File: config.mk
export PLATFORM = asap7
export DESIGN_NAME = hilo_unit
export DESIGN_NICKNAME = d
export VERILOG_FILES = /design/src/rtl/hilo_unit.sv
export SDC_FILE = /design/constraint.sdc
export NUM_CORES = 1
export LEC_CHECK = 0
export BUFFER_PORTS_ARGS = -buffer_cell BUFx3_ASAP7_75t_R
export CAP_MARGIN = 40
export CORE_ASPECT_RATIO = 0.8
export CORE_MARGIN = 1
export CORE_UTILIZATION = 30
export CORNER = TC
export CTS_BUF_LIST = BUFx16f_ASAP7_75t_R
export DETAILED_ROUTE_END_ITERATION = 8
export GPL_TIMING_DRIVEN = 0
export PLACE_DENSITY_LB_ADDON = 0.15
export SYNTH_ARGS = -nofsm -noshare
export SYNTH_HDL_FRONTEND = slang
export SYNTH_SLANG_ARGS = --single-unit
File: constraint.sdc
# times in ps, capacitances in fF
create_clock -name clk -period 670 [get_ports clk]
set_clock_uncertainty 15 [all_clocks]
set_input_delay 33.5 -clock clk [delete_from_list [all_inputs] [get_ports clk]]
set_output_delay 33.5 -clock clk [all_outputs]
set_load 0.5 [all_outputs]
File: src/rtl/hilo_unit.sv
// hilo_unit: architectural HI/LO register file for the execute stage.
//   Commits ALU MULT products, services MTHI/MTLO/MFHI/MFLO and runs a
//   restoring iterative DIV/DIVU (one quotient bit per cycle, MSB first).
// Ports:
//   clk, reset        - clock; asynchronous active-high reset
//   hilo_en           - qualifies hilo_control this cycle
//   hilo_control      - function code (alu_control encoding)
//   src_a, src_b      - rs (dividend / MT source), rt (divisor)
//   mult_hi, mult_lo  - ALU product halves committed on MULT
//   read_data         - HI on MFHI, LO on MFLO, otherwise 0 (combinational)
//   busy              - divide in flight (registered)
//   stall             - hilo request present but refused this cycle
//   div_by_zero       - one-cycle pulse after a DIV/DIVU with src_b == 0
module hilo_unit #(
  parameter int unsigned DATA_WIDTH    = 32,
  parameter int unsigned CONTROL_WIDTH = 6
) (
  input  logic                     clk,
  input  logic                     reset,
  input  logic                     hilo_en,
  input  logic [CONTROL_WIDTH-1:0] hilo_control,
  input  logic [DATA_WIDTH-1:0]    src_a,
  input  logic [DATA_WIDTH-1:0]    src_b,
  input  logic [DATA_WIDTH-1:0]    mult_hi,
  input  logic [DATA_WIDTH-1:0]    mult_lo,
  output logic [DATA_WIDTH-1:0]    read_data,
  output logic                     busy,
  output logic                     stall,
  output logic                     div_by_zero
);

  localparam int unsigned CNT_W = (DATA_WIDTH > 1) ? $clog2(DATA_WIDTH) : 1;
  localparam logic [CNT_W-1:0] LAST_STEP = CNT_W'(DATA_WIDTH - 1);

  localparam logic [CONTROL_WIDTH-1:0] OP_MFHI = CONTROL_WIDTH'(6'b010000);
  localparam logic [CONTROL_WIDTH-1:0] OP_MTHI = CONTROL_WIDTH'(6'b010001);
  localparam logic [CONTROL_WIDTH-1:0] OP_MFLO = CONTROL_WIDTH'(6'b010010);
  localparam logic [CONTROL_WIDTH-1:0] OP_MTLO = CONTROL_WIDTH'(6'b010011);
  localparam logic [CONTROL_WIDTH-1:0] OP_MULT = CONTROL_WIDTH'(6'b011000);
  localparam logic [CONTROL_WIDTH-1:0] OP_DIV  = CONTROL_WIDTH'(6'b011010);
  localparam logic [CONTROL_WIDTH-1:0] OP_DIVU = CONTROL_WIDTH'(6'b011011);

  typedef enum logic [1:0] {
    S_IDLE,
    S_RUN,
    S_FIX
  } state_t;

  state_t state_q, state_d;

  logic [DATA_WIDTH-1:0] hi, lo;
  logic [DATA_WIDTH-1:0] dvsr;     // divisor magnitude
  logic [DATA_WIDTH-1:0] quo;      // dividend shifts out MSB-first, quotient shifts in
  logic [DATA_WIDTH:0]   rem;      // partial remainder
  logic [CNT_W-1:0]      cnt;
  logic                  neg_q, neg_r;

  logic                  is_hilo_op, accept, is_div, div_zero, div_start;
  logic                  a_neg, b_neg;
  logic [DATA_WIDTH-1:0] a_mag, b_mag;
  logic [DATA_WIDTH+1:0] trial_diff;
  logic                  step_ge;
  logic [DATA_WIDTH:0]   rem_step;
  logic [DATA_WIDTH-1:0] quo_step, q_final, r_final;

  // ---------------- request decode ----------------
  always_comb begin
    is_hilo_op = hilo_control inside {OP_MFHI, OP_MTHI, OP_MFLO, OP_MTLO,
                                      OP_MULT, OP_DIV, OP_DIVU};
    stall      = hilo_en & busy & is_hilo_op;
    accept     = hilo_en & ~stall & is_hilo_op;
    is_div     = (hilo_control == OP_DIV) | (hilo_control == OP_DIVU);
    div_zero   = (src_b == '0);
    div_start  = accept & is_div & ~div_zero;
  end

  always_comb begin
    read_data = '0;
    if (hilo_en && !stall) begin
      if (hilo_control == OP_MFHI) read_data = hi;
      else if (hilo_control == OP_MFLO) read_data = lo;
    end
  end

  // ---------------- divide datapath ----------------
  always_comb begin
    a_neg = (hilo_control == OP_DIV) & src_a[DATA_WIDTH-1];
    b_neg = (hilo_control == OP_DIV) & src_b[DATA_WIDTH-1];
    a_mag = a_neg ? -src_a : src_a;
    b_mag = b_neg ? -src_b : src_b;
  end

  // Trial subtraction is done one bit wider than the shifted remainder so
  // the borrow (MSB) directly tells whether the divisor fits.
  always_comb begin
    trial_diff = {rem, quo[DATA_WIDTH-1]} - {2'b00, dvsr};
    step_ge    = ~trial_diff[DATA_WIDTH+1];
    rem_step   = step_ge ? trial_diff[DATA_WIDTH:0]
                         : {rem[DATA_WIDTH-1:0], quo[DATA_WIDTH-1]};
    quo_step   = {quo[DATA_WIDTH-2:0], step_ge};
    q_final    = neg_q ? -quo : quo;
    r_final    = neg_r ? -rem[DATA_WIDTH-1:0] : rem[DATA_WIDTH-1:0];
  end

  // ---------------- FSM ----------------
  always_ff @(posedge clk or posedge reset) begin
    if (reset) state_q <= S_IDLE;
    else       state_q <= state_d;
  end

  always_comb begin
    state_d = state_q;
    case (state_q)
      S_IDLE:  if (div_start) state_d = S_RUN;
      S_RUN:   if (cnt == LAST_STEP) state_d = S_FIX;
      S_FIX:   state_d = S_IDLE;
      default: state_d = S_IDLE;
    endcase
  end

  always_ff @(posedge clk or posedge reset) begin
    if (reset) begin
      hi          <= '0;
      lo          <= '0;
      busy        <= 1'b0;
      div_by_zero <= 1'b0;
      cnt         <= '0;
      dvsr        <= '0;
      quo         <= '0;
      rem         <= '0;
      neg_q       <= 1'b0;
      neg_r       <= 1'b0;
    end else begin
      div_by_zero <= accept & is_div & div_zero;
      case (state_q)
        S_IDLE: begin
          if (accept) begin
            case (hilo_control)
              OP_MULT: begin
                hi <= mult_hi;
                lo <= mult_lo;
              end
              OP_MTHI: hi <= src_a;
              OP_MTLO: lo <= src_a;
              OP_DIV, OP_DIVU: begin
                if (!div_zero) begin
                  dvsr  <= b_mag;
                  quo   <= a_mag;
                  rem   <= '0;
                  cnt   <= '0;
                  neg_q <= a_neg ^ b_neg;
                  neg_r <= a_neg;
                  busy  <= 1'b1;
                end
              end
              default: ;
            endcase
          end
        end
        S_RUN: begin
          rem <= rem_step;
          quo <= quo_step;
          cnt <= cnt + 1'b1;
        end
        S_FIX: begin
          lo   <= q_final;
          hi   <= r_final;
          busy <= 1'b0;
        end
        default: ;
      endcase
    end
  end

endmodule

-- After elaboration in Yosys (flattened, before gate mapping)
Cells that the tools add are included.
W data, S select, Z words.
- latch bits: 0
- bits in writable memories: 0
- bits of input ports: 137
- memory bits (read-only): 0
- logic and storage cells: 95
- memories: 0
- flip-flop bits (word level): 172
- bitwise gates (word level): 14
- magnitude comparators: 0
- add/subtract/negate cells: 6
- multipliers: 0
- shift operators: 0
- reductions and logical operators: 14
- mux-type cells: 33
- divide/modulo/power cells: 0
- eq/ne operators: 17
- operators with widths (operator ; number):
    $mux W32 ; 12
    $pmux W32 S2 ; 5
    $mux W33 ; 4
    $neg A32 Y32 ; 4
    $pmux W33 S2 ; 1
    $eq A6 B5 Y1 const B ; 7
    $sub A34 B32 Y34 ; 1
    $logic_not A32 Y1 ; 1
    $mux W5 ; 3
    $reduce_and A4 Y1 ; 3
    $ne A2 B2 Y1 const B ; 5
    $pmux W5 S2 ; 1
    $and A1 B1 Y1 ; 9
    $reduce_bool A7 Y1 ; 1
    $ne A3 B3 Y1 const B ; 2
    $reduce_and A3 Y1 ; 2
    $add A5 B1 Y5 const B ; 1
    $eq A5 B5 Y1 const B ; 1
    $mux W2 ; 2
    $pmux W2 S2 ; 1
    $reduce_bool A2 Y1 ; 2
    $mux W1 ; 3
    $not A1 Y1 ; 3
    $eq A2 B1 Y1 const B ; 1
    9 further kinds ; 9

-- Logic depth before layout (Yosys ltp)
Gate-level depths: netlist of run 1.
- word-level depth: 10
- gate-level depth with buffers: 14

-- Least setup slack after synthesis of run 1
No wires, ideal clock.
- path kind: input port to flip-flop
- start: input port src_a[0]
- end: register quo[31]
- arrival time: 463.6 ps
- buffers on the path: 2
- stages: 12
- setup slack: 165.6 ps
- cells stage by stage: BUFx6f OR5x1 OR5x1 OR5x1 OR2x2 OR5x1 BUFx3 OR3x1 OA21x2 OR3x1 OA211x2 AOI21x1
- word-level cells in the longest chain between the ends: 6
- RTL lines (what ; RTL line ; text):
    start: declaration ; 22 ; input logic [DATA_WIDTH-1:0] src_a,
    $neg A32 Y32 ; 89 ; a_mag = a_neg ? -src_a : src_a;
    $mux W32 ; 89 ;
    $mux W32 ; 146 ; if (!div_zero) begin
    $mux W32 ; 138 ; case (hilo_control)
    $mux W32 ; 137 ; if (accept) begin
    $pmux W32 S2 ; 135 ; case (state_q)
    end signal: assignment ; 148 ; quo <= a_mag;
    end signal: assignment ; 162 ; quo <= quo_step;
    end: declaration ; 53 ; logic [DATA_WIDTH-1:0] quo;
Every way passes these cells. The select of a mux whose other input is x is not followed.
A chain may end at the register's enable or synchronous reset.

-- Worst setup path after layout of run 1
- start: input port src_b[3]
- end: register dvsr[26]
- word-level cells in the longest chain between the ends: 3
- RTL lines (what ; RTL line ; text):
    start: declaration ; 23 ; input logic [DATA_WIDTH-1:0] src_b,
    parallel branches: the longest is 3 deep, another holds $neg A32 Y32 ; - ;
    end signal: assignment ; 147 ; dvsr <= b_mag;
    end: declaration ; 52 ; logic [DATA_WIDTH-1:0] dvsr;
Several ways; the timed one is not identified.

==> results.ini, run 1 <==
[layout]
final_nets=2270
diodes=0
syn_to_final_growth_pct=18.9
layout-drive-gt1-share_pct=44.1
final_cells=2368

[critical_path]
cp.arrival_ps=578
cp-start-kind=input pin
end_kind=register
crit_path_max_fanout=10
cp.required_ps=695
criticalPathCategory=input pin to register

[timing]
hold_viol=0
whs_ps=7.06
setup_violations=0
timing.final.max_slew_violations=0
final.min_clock_period_ps=554
worst_pin_slew_ps=113
fin_crit_sh_pct=82.6
max_slew_margin_pct=64.7
setup_slack_ps=116
rsz0062_at_grt=no
fmax_ghz=1.81

[floorplan]
die_y_um=26.2
die_area_sq_um=844
core-area_sq_um=725
ios=172
floorplan.initialDensity_pct=30.3
rows=89
dieWidth_um=32.2

[synthesis]
synth_area_per_cell_sq_um=0.127
synth_top_area_share_pct=29.7
yosysSeqAreaShare_pct=29.7
synth_largest_area_cell=DFFASRHQNx1
netlist_instances=1727
synth_area_leaders=DFFASRHQNx1 30%, AO21x1 10%, XNOR2x2 9.2%
syn_area_sq_um=219
yosysUniqueCellTypes=37
synth_warnings=1
synth_seq_cells=172

[power_and_ir_drop]
p_leak_nw=264
cellPowerDensity_nw_per_um2=2360
ir_worst_vdd_v=0.00220

[global_routing]
grt_pass1_vias=16500
track_usage_pct=10.2
grt_pass1_wl_um=10200
grt_overflow=0
grt_max_degree=53

[route]
routedWlPerCell_um=3.03
dr.pass1.iters=4
wl_um=7180
postRouteAntennaNets=0
drc_errors=0
vias_per_cell=8.00
dr_total_vias=18900
drtIter0Drc=514

[clock_network]
clock_latency_ps=66
numCtsBuffers=17
cts_resized=0
cts_tree=done
clkSinkCount=172
h-tree-depth=4
clk_pin_slew_worst_paths_ps=13
postCtsSetupBuffers=0
clock_path_buffers=2
clockRootBuffer=BUFx16f
hold_buffers=41

[placement]
dpl.cell_count=2295
hpwlAfterDp_um=5770
pre_cts_ws_ps=73.6
gp_congestion=0.583
io_buffers=170

[hold_path]
hp-class=input pin to register

[flow_run]
max_cap_violations=0

[status]
status=finished clean

critical path: stages:
cell     delay (ps)
BUFx2            15
BUFx3            19
OR5x1            59
OR5x1            75
OR4x1            68
OR4x1            55
OR3x1            47
AND2x2           37
NAND2x1          24
OR2x2            33
BUFx3            33
BUFx2            41
OA21x2           29
registers in the layout, indices dropped and copies added, names as in the netlist:
register and cells:
busy 1, cnt 5, div_by_zero 1, dvsr 32, hi 32, lo 32
neg_q 1, neg_r 1, quo 32, rem 33, state_q 2
area by class of cell:
| cell class | instances | area, sq um |
|---|---|---|
| clock inverter | 15 | 2.46 |
| buffer | 129 | 9.51 |
| multi-input combinational | 1315 | 140 |
| sequential | 172 | 65.2 |
| timing repair buffer | 215 | 19.5 |
| inverter | 110 | 4.86 |
| tie | 172 | 7.52 |
| clock buffer | 17 | 5.45 |
| tap | 223 | 6.50 |
| fill | 3673 | 465 |
worst paths after layout:
path | slack (ps) | start | depth (start not counted) | endpoint
min in group asynchronous | 12 | reset | 5 | hi[21]
worst max-delay path | 116 | src_b[3] | 13 | dvsr[26]
worst max register to register | 117 | dvsr[0] | 14 | rem[18]
max in group asynchronous | 493 | reset | 7 | rem[2]
worst min register to register | 44 | lo[0] | 1 | lo[0]
worst min-delay path | 7 | src_b[22] | 3 | dvsr[22]
cell families after synthesis:
logic type,count (synthesis),share of synthesized area [%]
compound gates,632,29.8
simple gates,498,20.6
buf+inv,239,6.52
flops,172,29.7
xor+xnor,168,12.3
fa+ha+maj,17,1.05
other cells,1,0.0199
cells in the final DEF (no fill, tap or decap), types with 3 or more instances in the layout:
cell type / instances
AND4x1: 24
AND3x1: 55
OR5x1: 10
DFFASRHQNx1: 172
TIEHIx1: 172
AO32x1: 36
INVx1: 111
OR3x1: 78
AOI21x1: 49
NAND2x1: 120
OA21x2: 127
INVx3: 5
BUFx16f: 18
AND5x1: 12
CKINVDCx6p67: 3
AO22x1: 7
MAJx2: 16
AND2x2: 129
XOR2x2: 41
BUFx2: 167
NOR3x1: 3
NOR2x1: 20
OR2x2: 32
XNOR2x2: 126
AO221x1: 12
BUFx24: 3
OA211x2: 97
OAI21x1: 47
AO21x1: 250
OR4x1: 13
BUFx3: 172
Yosys cell counts (all sizes together):
| cell type | count |
|---|---|
| AND2 | 129 |
| AND3 | 55 |
| AND4 | 24 |
| AND5 | 12 |
| AO21 | 250 |
| AO211 | 1 |
| AO22 | 7 |
| AO221 | 12 |
| AO31 | 1 |
| AO32 | 36 |
| AOI21 | 49 |
| AOI211 | 1 |
| AOI22 | 2 |
| AOI221 | 1 |
| BUF | 129 |
| DFFASRHQN | 172 |
| FA | 1 |
| INV | 110 |
| MAJ | 16 |
| NAND2 | 120 |
| NAND3 | 2 |
| NOR2 | 20 |
| NOR3 | 3 |
| OA21 | 127 |
| OA211 | 97 |
| OA22 | 1 |
| OAI21 | 47 |
| OR2 | 32 |
| OR3 | 78 |
| OR4 | 13 |
| OR5 | 10 |
| TIEHI | 1 |
| XNOR2 | 127 |
| XOR2 | 41 |
power breakdown:
group	switching, W	internal (W)
Sequential	0	0.000205
Combinational	0.0000385	0.0000367
Clock	0.000151	0.000186
metal layers:
layer  wire, um  vias to the layer above  global-route usage (%)
M5          160                        3                    2.19
M2         3110                    10800                    26.3
M3         3160                     1219                    18.4
M6            0                        3                       0
M1            -                     6720                       -
M4          736                      153                    2.97
M7            5                        -                       0
metrics by stage:
step	total power (W)	util, %	setup TNS [ps]	cell area, sq um
final	0.000617	36.0	0	261
after global routing	0.000635	36.0	0	261
after CTS	0.000621	36.0	0	261
after detailed placement	0.000281	34.5	0	250
after global placement	0.000280	34.2	-6155	248
after floorplan	0.000246	-	0	227
Note: power is estimated with default switching activity, not from simulation.
==> run 2: changes to the inputs <==
Clock period 670 ps to 570 ps, I/O delays scaled along.
==> run 2 against run 1 <==
Clock-buffer cell count stayed put. Via count is 0.12% lower. Critical path depth is 1 higher. Final cell count is 0.30% higher. Non-clock buffer count is 7 higher. Sequential power is 17% higher. Clock power is 18% higher. Largest power group unchanged. Highest routed layer unchanged.
==> results.ini, run 2 (synthesis gave the netlist of run 1 again) <==
[critical_path]
cp.arrival_ps=594  ; was 578 ps
crit_path_max_fanout=10  ; unchanged
cp.required_ps=610  ; was 695 ps
r2r_setup_slack_ps=16  ; was 117 ps
criticalPathCategory=register to register  ; was input pin to register
reg2reg_from=dvsr[0]  ; unchanged
timing.rr.end=rem[19]  ; was rem[18]
reg2reg_depth=14  ; unchanged
end_kind=register  ; unchanged
cp-start-kind=register  ; was input pin

[hold_path]
hp-start=mult_lo[3]  ; was src_b[22]
hp-class=input pin to register  ; unchanged
min_path_cells=5  ; was 3
hold_end=lo[3]  ; was dvsr[22]

[placement]
hpwlAfterDp_um=5770  ; unchanged
gp_congestion=0.583  ; unchanged
dpl_cell_area_sq_um=250  ; unchanged
io_buffers=170  ; unchanged

[floorplan]
die_y_um=26.2  ; unchanged
die_area_sq_um=844  ; unchanged
floorplan.initialDensity_pct=30.3  ; unchanged
core-area_sq_um=725  ; unchanged
ios=172  ; unchanged
rows=89  ; unchanged
dieWidth_um=32.2  ; unchanged

[timing]
timing.final.max_slew_violations=0  ; unchanged
max_slew_margin_pct=61.3  ; was 64.7%
rsz0062_at_grt=no  ; unchanged
worst_pin_slew_ps=124  ; was 113 ps
fin_crit_sh_pct=97.2
fmax_ghz=1.81
tns_ps=0  ; unchanged
hold_viol=0  ; unchanged
setup_violations=0  ; unchanged
final.min_clock_period_ps=554

[layout]
multiInputGateArea_sq_um=140  ; unchanged
final_cell_area_sq_um=261  ; about the same
fillers=3673  ; unchanged
final-seq-area_sq_um=65.2  ; unchanged
layout_common_cells=250 x AO21x1, 174 x BUFx2, 172 x BUFx3, 172 x DFFASRHQNx1, 172 x TIEHIx1  ; was 250 x AO21x1, 172 x BUFx3, 172 x DFFASRHQNx1, 172 x TIEHIx1, 167 x BUFx2
diodes=0  ; unchanged
layout-drive-gt1-share_pct=44.3  ; was 44.1%
final_nets=2277  ; was 2270
layout_commonest_cell=AO21x1  ; unchanged
syn_to_final_growth_pct=19.1  ; was 18.9%
largest_reg_flops=33  ; unchanged
largest-register=rem  ; unchanged

[route]
wl_m4_um=714  ; was 736 um
routedWlPerCell_um=3.02  ; was 3.03 um
vias_per_cell=7.97  ; was 8.00
wl_m2_um=3140  ; was 3110 um
drc_errors=0  ; unchanged
postRouteAntennaNets=0  ; unchanged
wl_m3_um=3160  ; unchanged
wl_um=7180  ; about the same
dr_total_vias=18900  ; about the same
drtIter0Drc=523  ; was 514
dr.pass1.iters=4  ; unchanged
dr.max_layer_used=M7  ; unchanged

[clock_network]
clkSinkCount=172  ; unchanged
clock_latency_ps=66  ; about the same
h-tree-depth=4  ; unchanged
clockRootBuffer=BUFx16f  ; unchanged
numCtsBuffers=17  ; unchanged
clock_path_buffers=2  ; unchanged
cts_resized=0  ; unchanged
clk_pin_slew_worst_paths_ps=14  ; was 13 ps
cts_tree=done  ; unchanged

[global_routing]
grt_pass1_wl_um=10200  ; about the same
grt_overflow=0  ; unchanged
track_usage_pct=10.2  ; about the same
grt_max_degree=53  ; unchanged
grt_pass1_vias=16500  ; about the same

[flow_run]
max_cap_violations=0  ; unchanged

[power_and_ir_drop]
cellPowerDensity_nw_per_um2=2780  ; was 2360 nW/um^2
ir_worst_vdd_v=0.00259  ; was 0.00220 V
p_leak_nw=265  ; was 264 nW
finalPower_w=0.000727  ; was 0.000617 W

[status]
status=finished clean  ; unchanged

## run 2: cell types whose count changed in the layout (fill, tap and decap cells not counted), sizes merged
cell,previous run,this run
BUF,361,368
## run 2: how the worst max path moves through the flow
stage,end,from
after floorplan,busy,reset
after global routing,rem[17],quo[31]
final,rem[19],dvsr[0]
after detailed placement,quo[13],src_b[3]
after global placement,lo[1],reset
after CTS,rem[19],quo[31]
## run 2: cell type report
cell class | instances | area share [%]
multi-input cells | 1315 | 53.5
tie cells | 172 | 2.88
plain buffers | 129 | 3.64
repair buffers | 222 | 7.65
flip-flops and latches | 172 | 24.9
inverters | 110 | 1.86
clock inverters | 15 | 0.943
well taps | 223 | 2.49
clock buffers | 17 | 2.09
## run 2: timing repair
item | 4_1_cts | 5_1_grt
setup buffers | 0 | 0
hold buffers | 48 | 0
hold endpoints to repair | 88 | 0
## run 2: metrics by stage
| step | util (%) | setup WS [ps] | hold WS [ps] | instances |
|---|---|---|---|---|
| 4_1_cts | 36.0 | 20.6 | 0.287 | 2375 |
| 3_5_place_dp | 34.5 | -21.4 | 23.4 | 2295 |
| 3_3_place_gp | 34.2 | -148 | 45.0 | 2291 |
| 2_1_floorplan | - | 57.6 | 31.7 | 1898 |
| 5_1_grt | 36.0 | 1.37 | 3.44 | 2375 |
| 6_report | 36.0 | 16.2 | 5.96 | 2375 |
## run 2: worst max-delay path, stage by stage (launching register included)
cell and delay (ps):
DFFASRHQNx1 68, INVx1 22, AND2x2 28, FAx1 30, AO21x1 30, AO211x2 31
AO21x1 24, AO21x1 34, AO21x1 36, OA21x2 33, XNOR2x2 39, BUFx2 36
BUFx2 46, AO32x1 40, AO21x1 22
## run 2: per-layer routing
metal | track usage, % | up-vias
M1 | - | 6734
M3 | 18.4 | 1182
M5 | 2.19 | 3
M6 | 0 | 3
M4 | 2.97 | 148
M2 | 26.3 | 10900
M7 | 0 | -
## run 2: power by group
group / total [W] / switching [W] / internal, W
clock: 0.000397 / 0.000178 / 0.000218
sequential: 0.000240 / 0 / 0.000240
combinational: 0.0000895 / 0.0000455 / 0.0000437
==> run 3: changes to the inputs <==
--- a/config.mk
+++ b/config.mk
@@ -13,3 +13,2 @@
 export CORNER = TC
-export CTS_BUF_LIST = BUFx16f_ASAP7_75t_R
 export DETAILED_ROUTE_END_ITERATION = 8
==> constraint.sdc (replaced) <==
# times in ps, capacitances in fF
create_clock -name clk -period 570 [get_ports clk]
set_clock_uncertainty 15 [all_clocks]
set_input_delay 0 -clock clk [delete_from_list [all_inputs] [get_ports clk]]
set_output_delay 0 -clock clk [all_outputs]
set_load 0.5 [all_outputs]
==> run 3 against run 2 <==
Core utilization grew 3.8 points. Fmax is essentially flat. Hold slack gained 0.46 ps. Clock-buffer cell count rose by 2. Clock power barely moved. Critical path depth stayed put. Wire length grew 3.5%. Design area is 10% higher. Combinational power increased by 42%. Sequential power is essentially flat. Via count grew 9.2%.
==> results.ini, run 3 (synthesis gave the netlist of run 1 again) <==
[layout]
layout_common_cells=551 x BUFx2, 250 x AO21x1, 173 x BUFx3, 172 x DFFASRHQNx1, 172 x TIEHIx1  ; was 250 x AO21x1, 174 x BUFx2, 172 x BUFx3, 172 x DFFASRHQNx1, 172 x TIEHIx1
layout-drive-gt1-share_pct=52.7  ; was 44.3%
layout_commonest_cell=BUFx2  ; was AO21x1
syn_to_final_growth_pct=31.6  ; was 19.1%
diodes=0  ; unchanged
fillers=3845  ; was 3673
final_nets=2653  ; was 2277
largest-register=rem  ; unchanged
largest_reg_flops=33  ; unchanged
final_cell_area_sq_um=289  ; was 261 sq um

[critical_path]
crit_path_max_fanout=10  ; unchanged
cp.required_ps=628  ; was 610 ps
crit_chain=INVx1, AND2x2, FAx1, AO21x1, AO211x2, AO21x1, AO21x1, AO21x1, OA21x2, XNOR2x2, BUFx2, BUFx2, AO32x1, AO21x1  ; unchanged
cp.arrival_ps=612  ; was 594 ps
cpPeakStageDelay_ps=68  ; about the same
cpMaxStageDelayCell=DFFASRHQNx1  ; unchanged
end_kind=register  ; unchanged
critPathTopFamily=compound AO/OA/AOI/OAI gates  ; unchanged
r2r_setup_slack_ps=16  ; about the same
criticalPathCategory=register to register  ; unchanged
cpMostUsedCell=AO21x1  ; unchanged
crit_buf_inv=3  ; unchanged
cp-start-kind=register  ; unchanged

[timing]
hold_viol=0  ; unchanged
max_slew_margin_pct=63.1  ; was 61.3%
final.min_clock_period_ps=554  ; about the same
timing.final.max_slew_violations=0  ; unchanged
setup_violations=0  ; unchanged
fin_crit_sh_pct=97.3  ; was 97.2%
fmax_ghz=1.80  ; was 1.81 GHz
worst_pin_slew_ps=118  ; was 124 ps
rsz0062_at_grt=no  ; unchanged

[route]
dr.pass1.iters=4  ; unchanged
wl_m3_um=3350  ; was 3160 um
routedWlPerCell_um=2.70  ; was 3.02 um
wl_um=7430  ; was 7180 um
drc_errors=0  ; unchanged
wl_m4_um=745  ; was 714 um
dr_total_vias=20700  ; was 18900
postRouteAntennaNets=0  ; unchanged
vias_per_cell=7.51  ; was 7.97
wl_m2_um=3160  ; was 3140 um
drtIter0Drc=549  ; was 523

[hold_path]
hp-class=input pin to register  ; unchanged

[global_routing]
grt_pass1_vias=18500  ; was 16500
grt_max_degree=53  ; unchanged
grt_overflow=0  ; unchanged
track_usage_pct=10.6  ; was 10.2%
grt_pass1_wl_um=10800  ; was 10200 um

[floorplan]
die_area_sq_um=844  ; unchanged
rows=89  ; unchanged
dieWidth_um=32.2  ; unchanged
core-area_sq_um=725  ; unchanged
ios=172  ; unchanged
die_y_um=26.2  ; unchanged
floorplan.initialDensity_pct=30.3  ; unchanged

[power_and_ir_drop]
ir_worst_vdd_v=0.00235  ; was 0.00259 V
finalPower_w=0.000761  ; was 0.000727 W
p_leak_nw=294  ; was 265 nW
cellPowerDensity_nw_per_um2=2640  ; was 2780 nW/um^2

[clock_network]
clock_path_buffers=2  ; unchanged
clockRootBuffer=BUFx8  ; was BUFx16f
cts_tree=done  ; unchanged
numCtsBuffers=17  ; unchanged
clk_pin_slew_worst_paths_ps=15  ; was 14 ps
clkSinkCount=172  ; unchanged
clock_latency_ps=84  ; was 66 ps
h-tree-depth=4  ; unchanged

[placement]
gp_congestion=0.583  ; unchanged
dpl_cell_area_sq_um=250  ; unchanged
io_buffers=170  ; unchanged
hpwlAfterDp_um=5770  ; unchanged

[status]
status=finished clean  ; unchanged

[flow_run]
max_cap_violations=0  ; unchanged

==> run 3: changes by cell type in the layout (fill, tap and decap cells not counted), sizes merged <==
cell,delta
BUF,+378
INV,-2
==> run 3: report_power, final <==
part / switching [W] / internal [W]
clock network: 0.000178 / 0.000216
logic: 0.0000553 / 0.0000718
registers: 0 / 0.000240
==> run 3: routing by layer <==
metal / vias up / GRT usage (%) / part of all wire (%)
M3: 1312 / 19.8 / 45
M7: - / 0 / 0
M1: 7486 / - / -
M6: 0 / 0 / 0
M4: 171 / 2.90 / 10
M5: 0 / 2.28 / 2.4
M2: 11700 / 26.7 / 42
==> run 3: area by class of cell <==
class	count	area [sq um]	share of cell area [%]
clock buffer	19	5.45	1.89
timing repair buffer	598	47.4	16.4
tap	223	6.50	2.25
multi-input combinational	1315	140	48.4
tie	172	7.52	2.61
buffer	129	9.52	3.30
sequential	172	65.2	22.6
inverter	110	4.86	1.68
clock inverter	13	2.38	0.823
==> run 3: worst paths after layout <==
check,startpoint,to,cells after the start
max,dvsr[0],rem[19],14
min in group asynchronous,reset,hi[24],8
min,src_a[16],quo[16],7
max reg2reg,dvsr[0],rem[19],14
min reg2reg,lo[0],lo[0],1
max in group asynchronous,reset,rem[2],11
==> run 3: worst min-delay path, cell delays in order <==
cell and delay [ps]:
BUFx2 13, BUFx3 17, BUFx2 19, XNOR2x2 21
BUFx2 15, OA211x2 24, AOI21x1 8
==> run 3: repair_timing <==
item / in CTS / in global routing
hold buffers: 424 / 0
setup buffers: 0 / 0
gates resized for setup: 0 / 1
endpoints found under the hold margin: 251 / 0
endpoints found under the setup margin: 0 / 1
==> run 3: through the flow <==
stage          utilization, %  TNS [ps]  hold WS (ps)  worst slack [ps]  std cells
2_1_floorplan               -         0         -2.95              86.1       1898
3_3_place_gp             34.2    -17593          28.7              -120       2291
3_5_place_dp             34.5         0         -5.13              7.07       2295
4_1_cts                  39.8         0         0.307              14.9       2751
5_1_grt                  39.8         0          1.76              1.27       2751
6_report                 39.8         0          6.41              15.6       2751
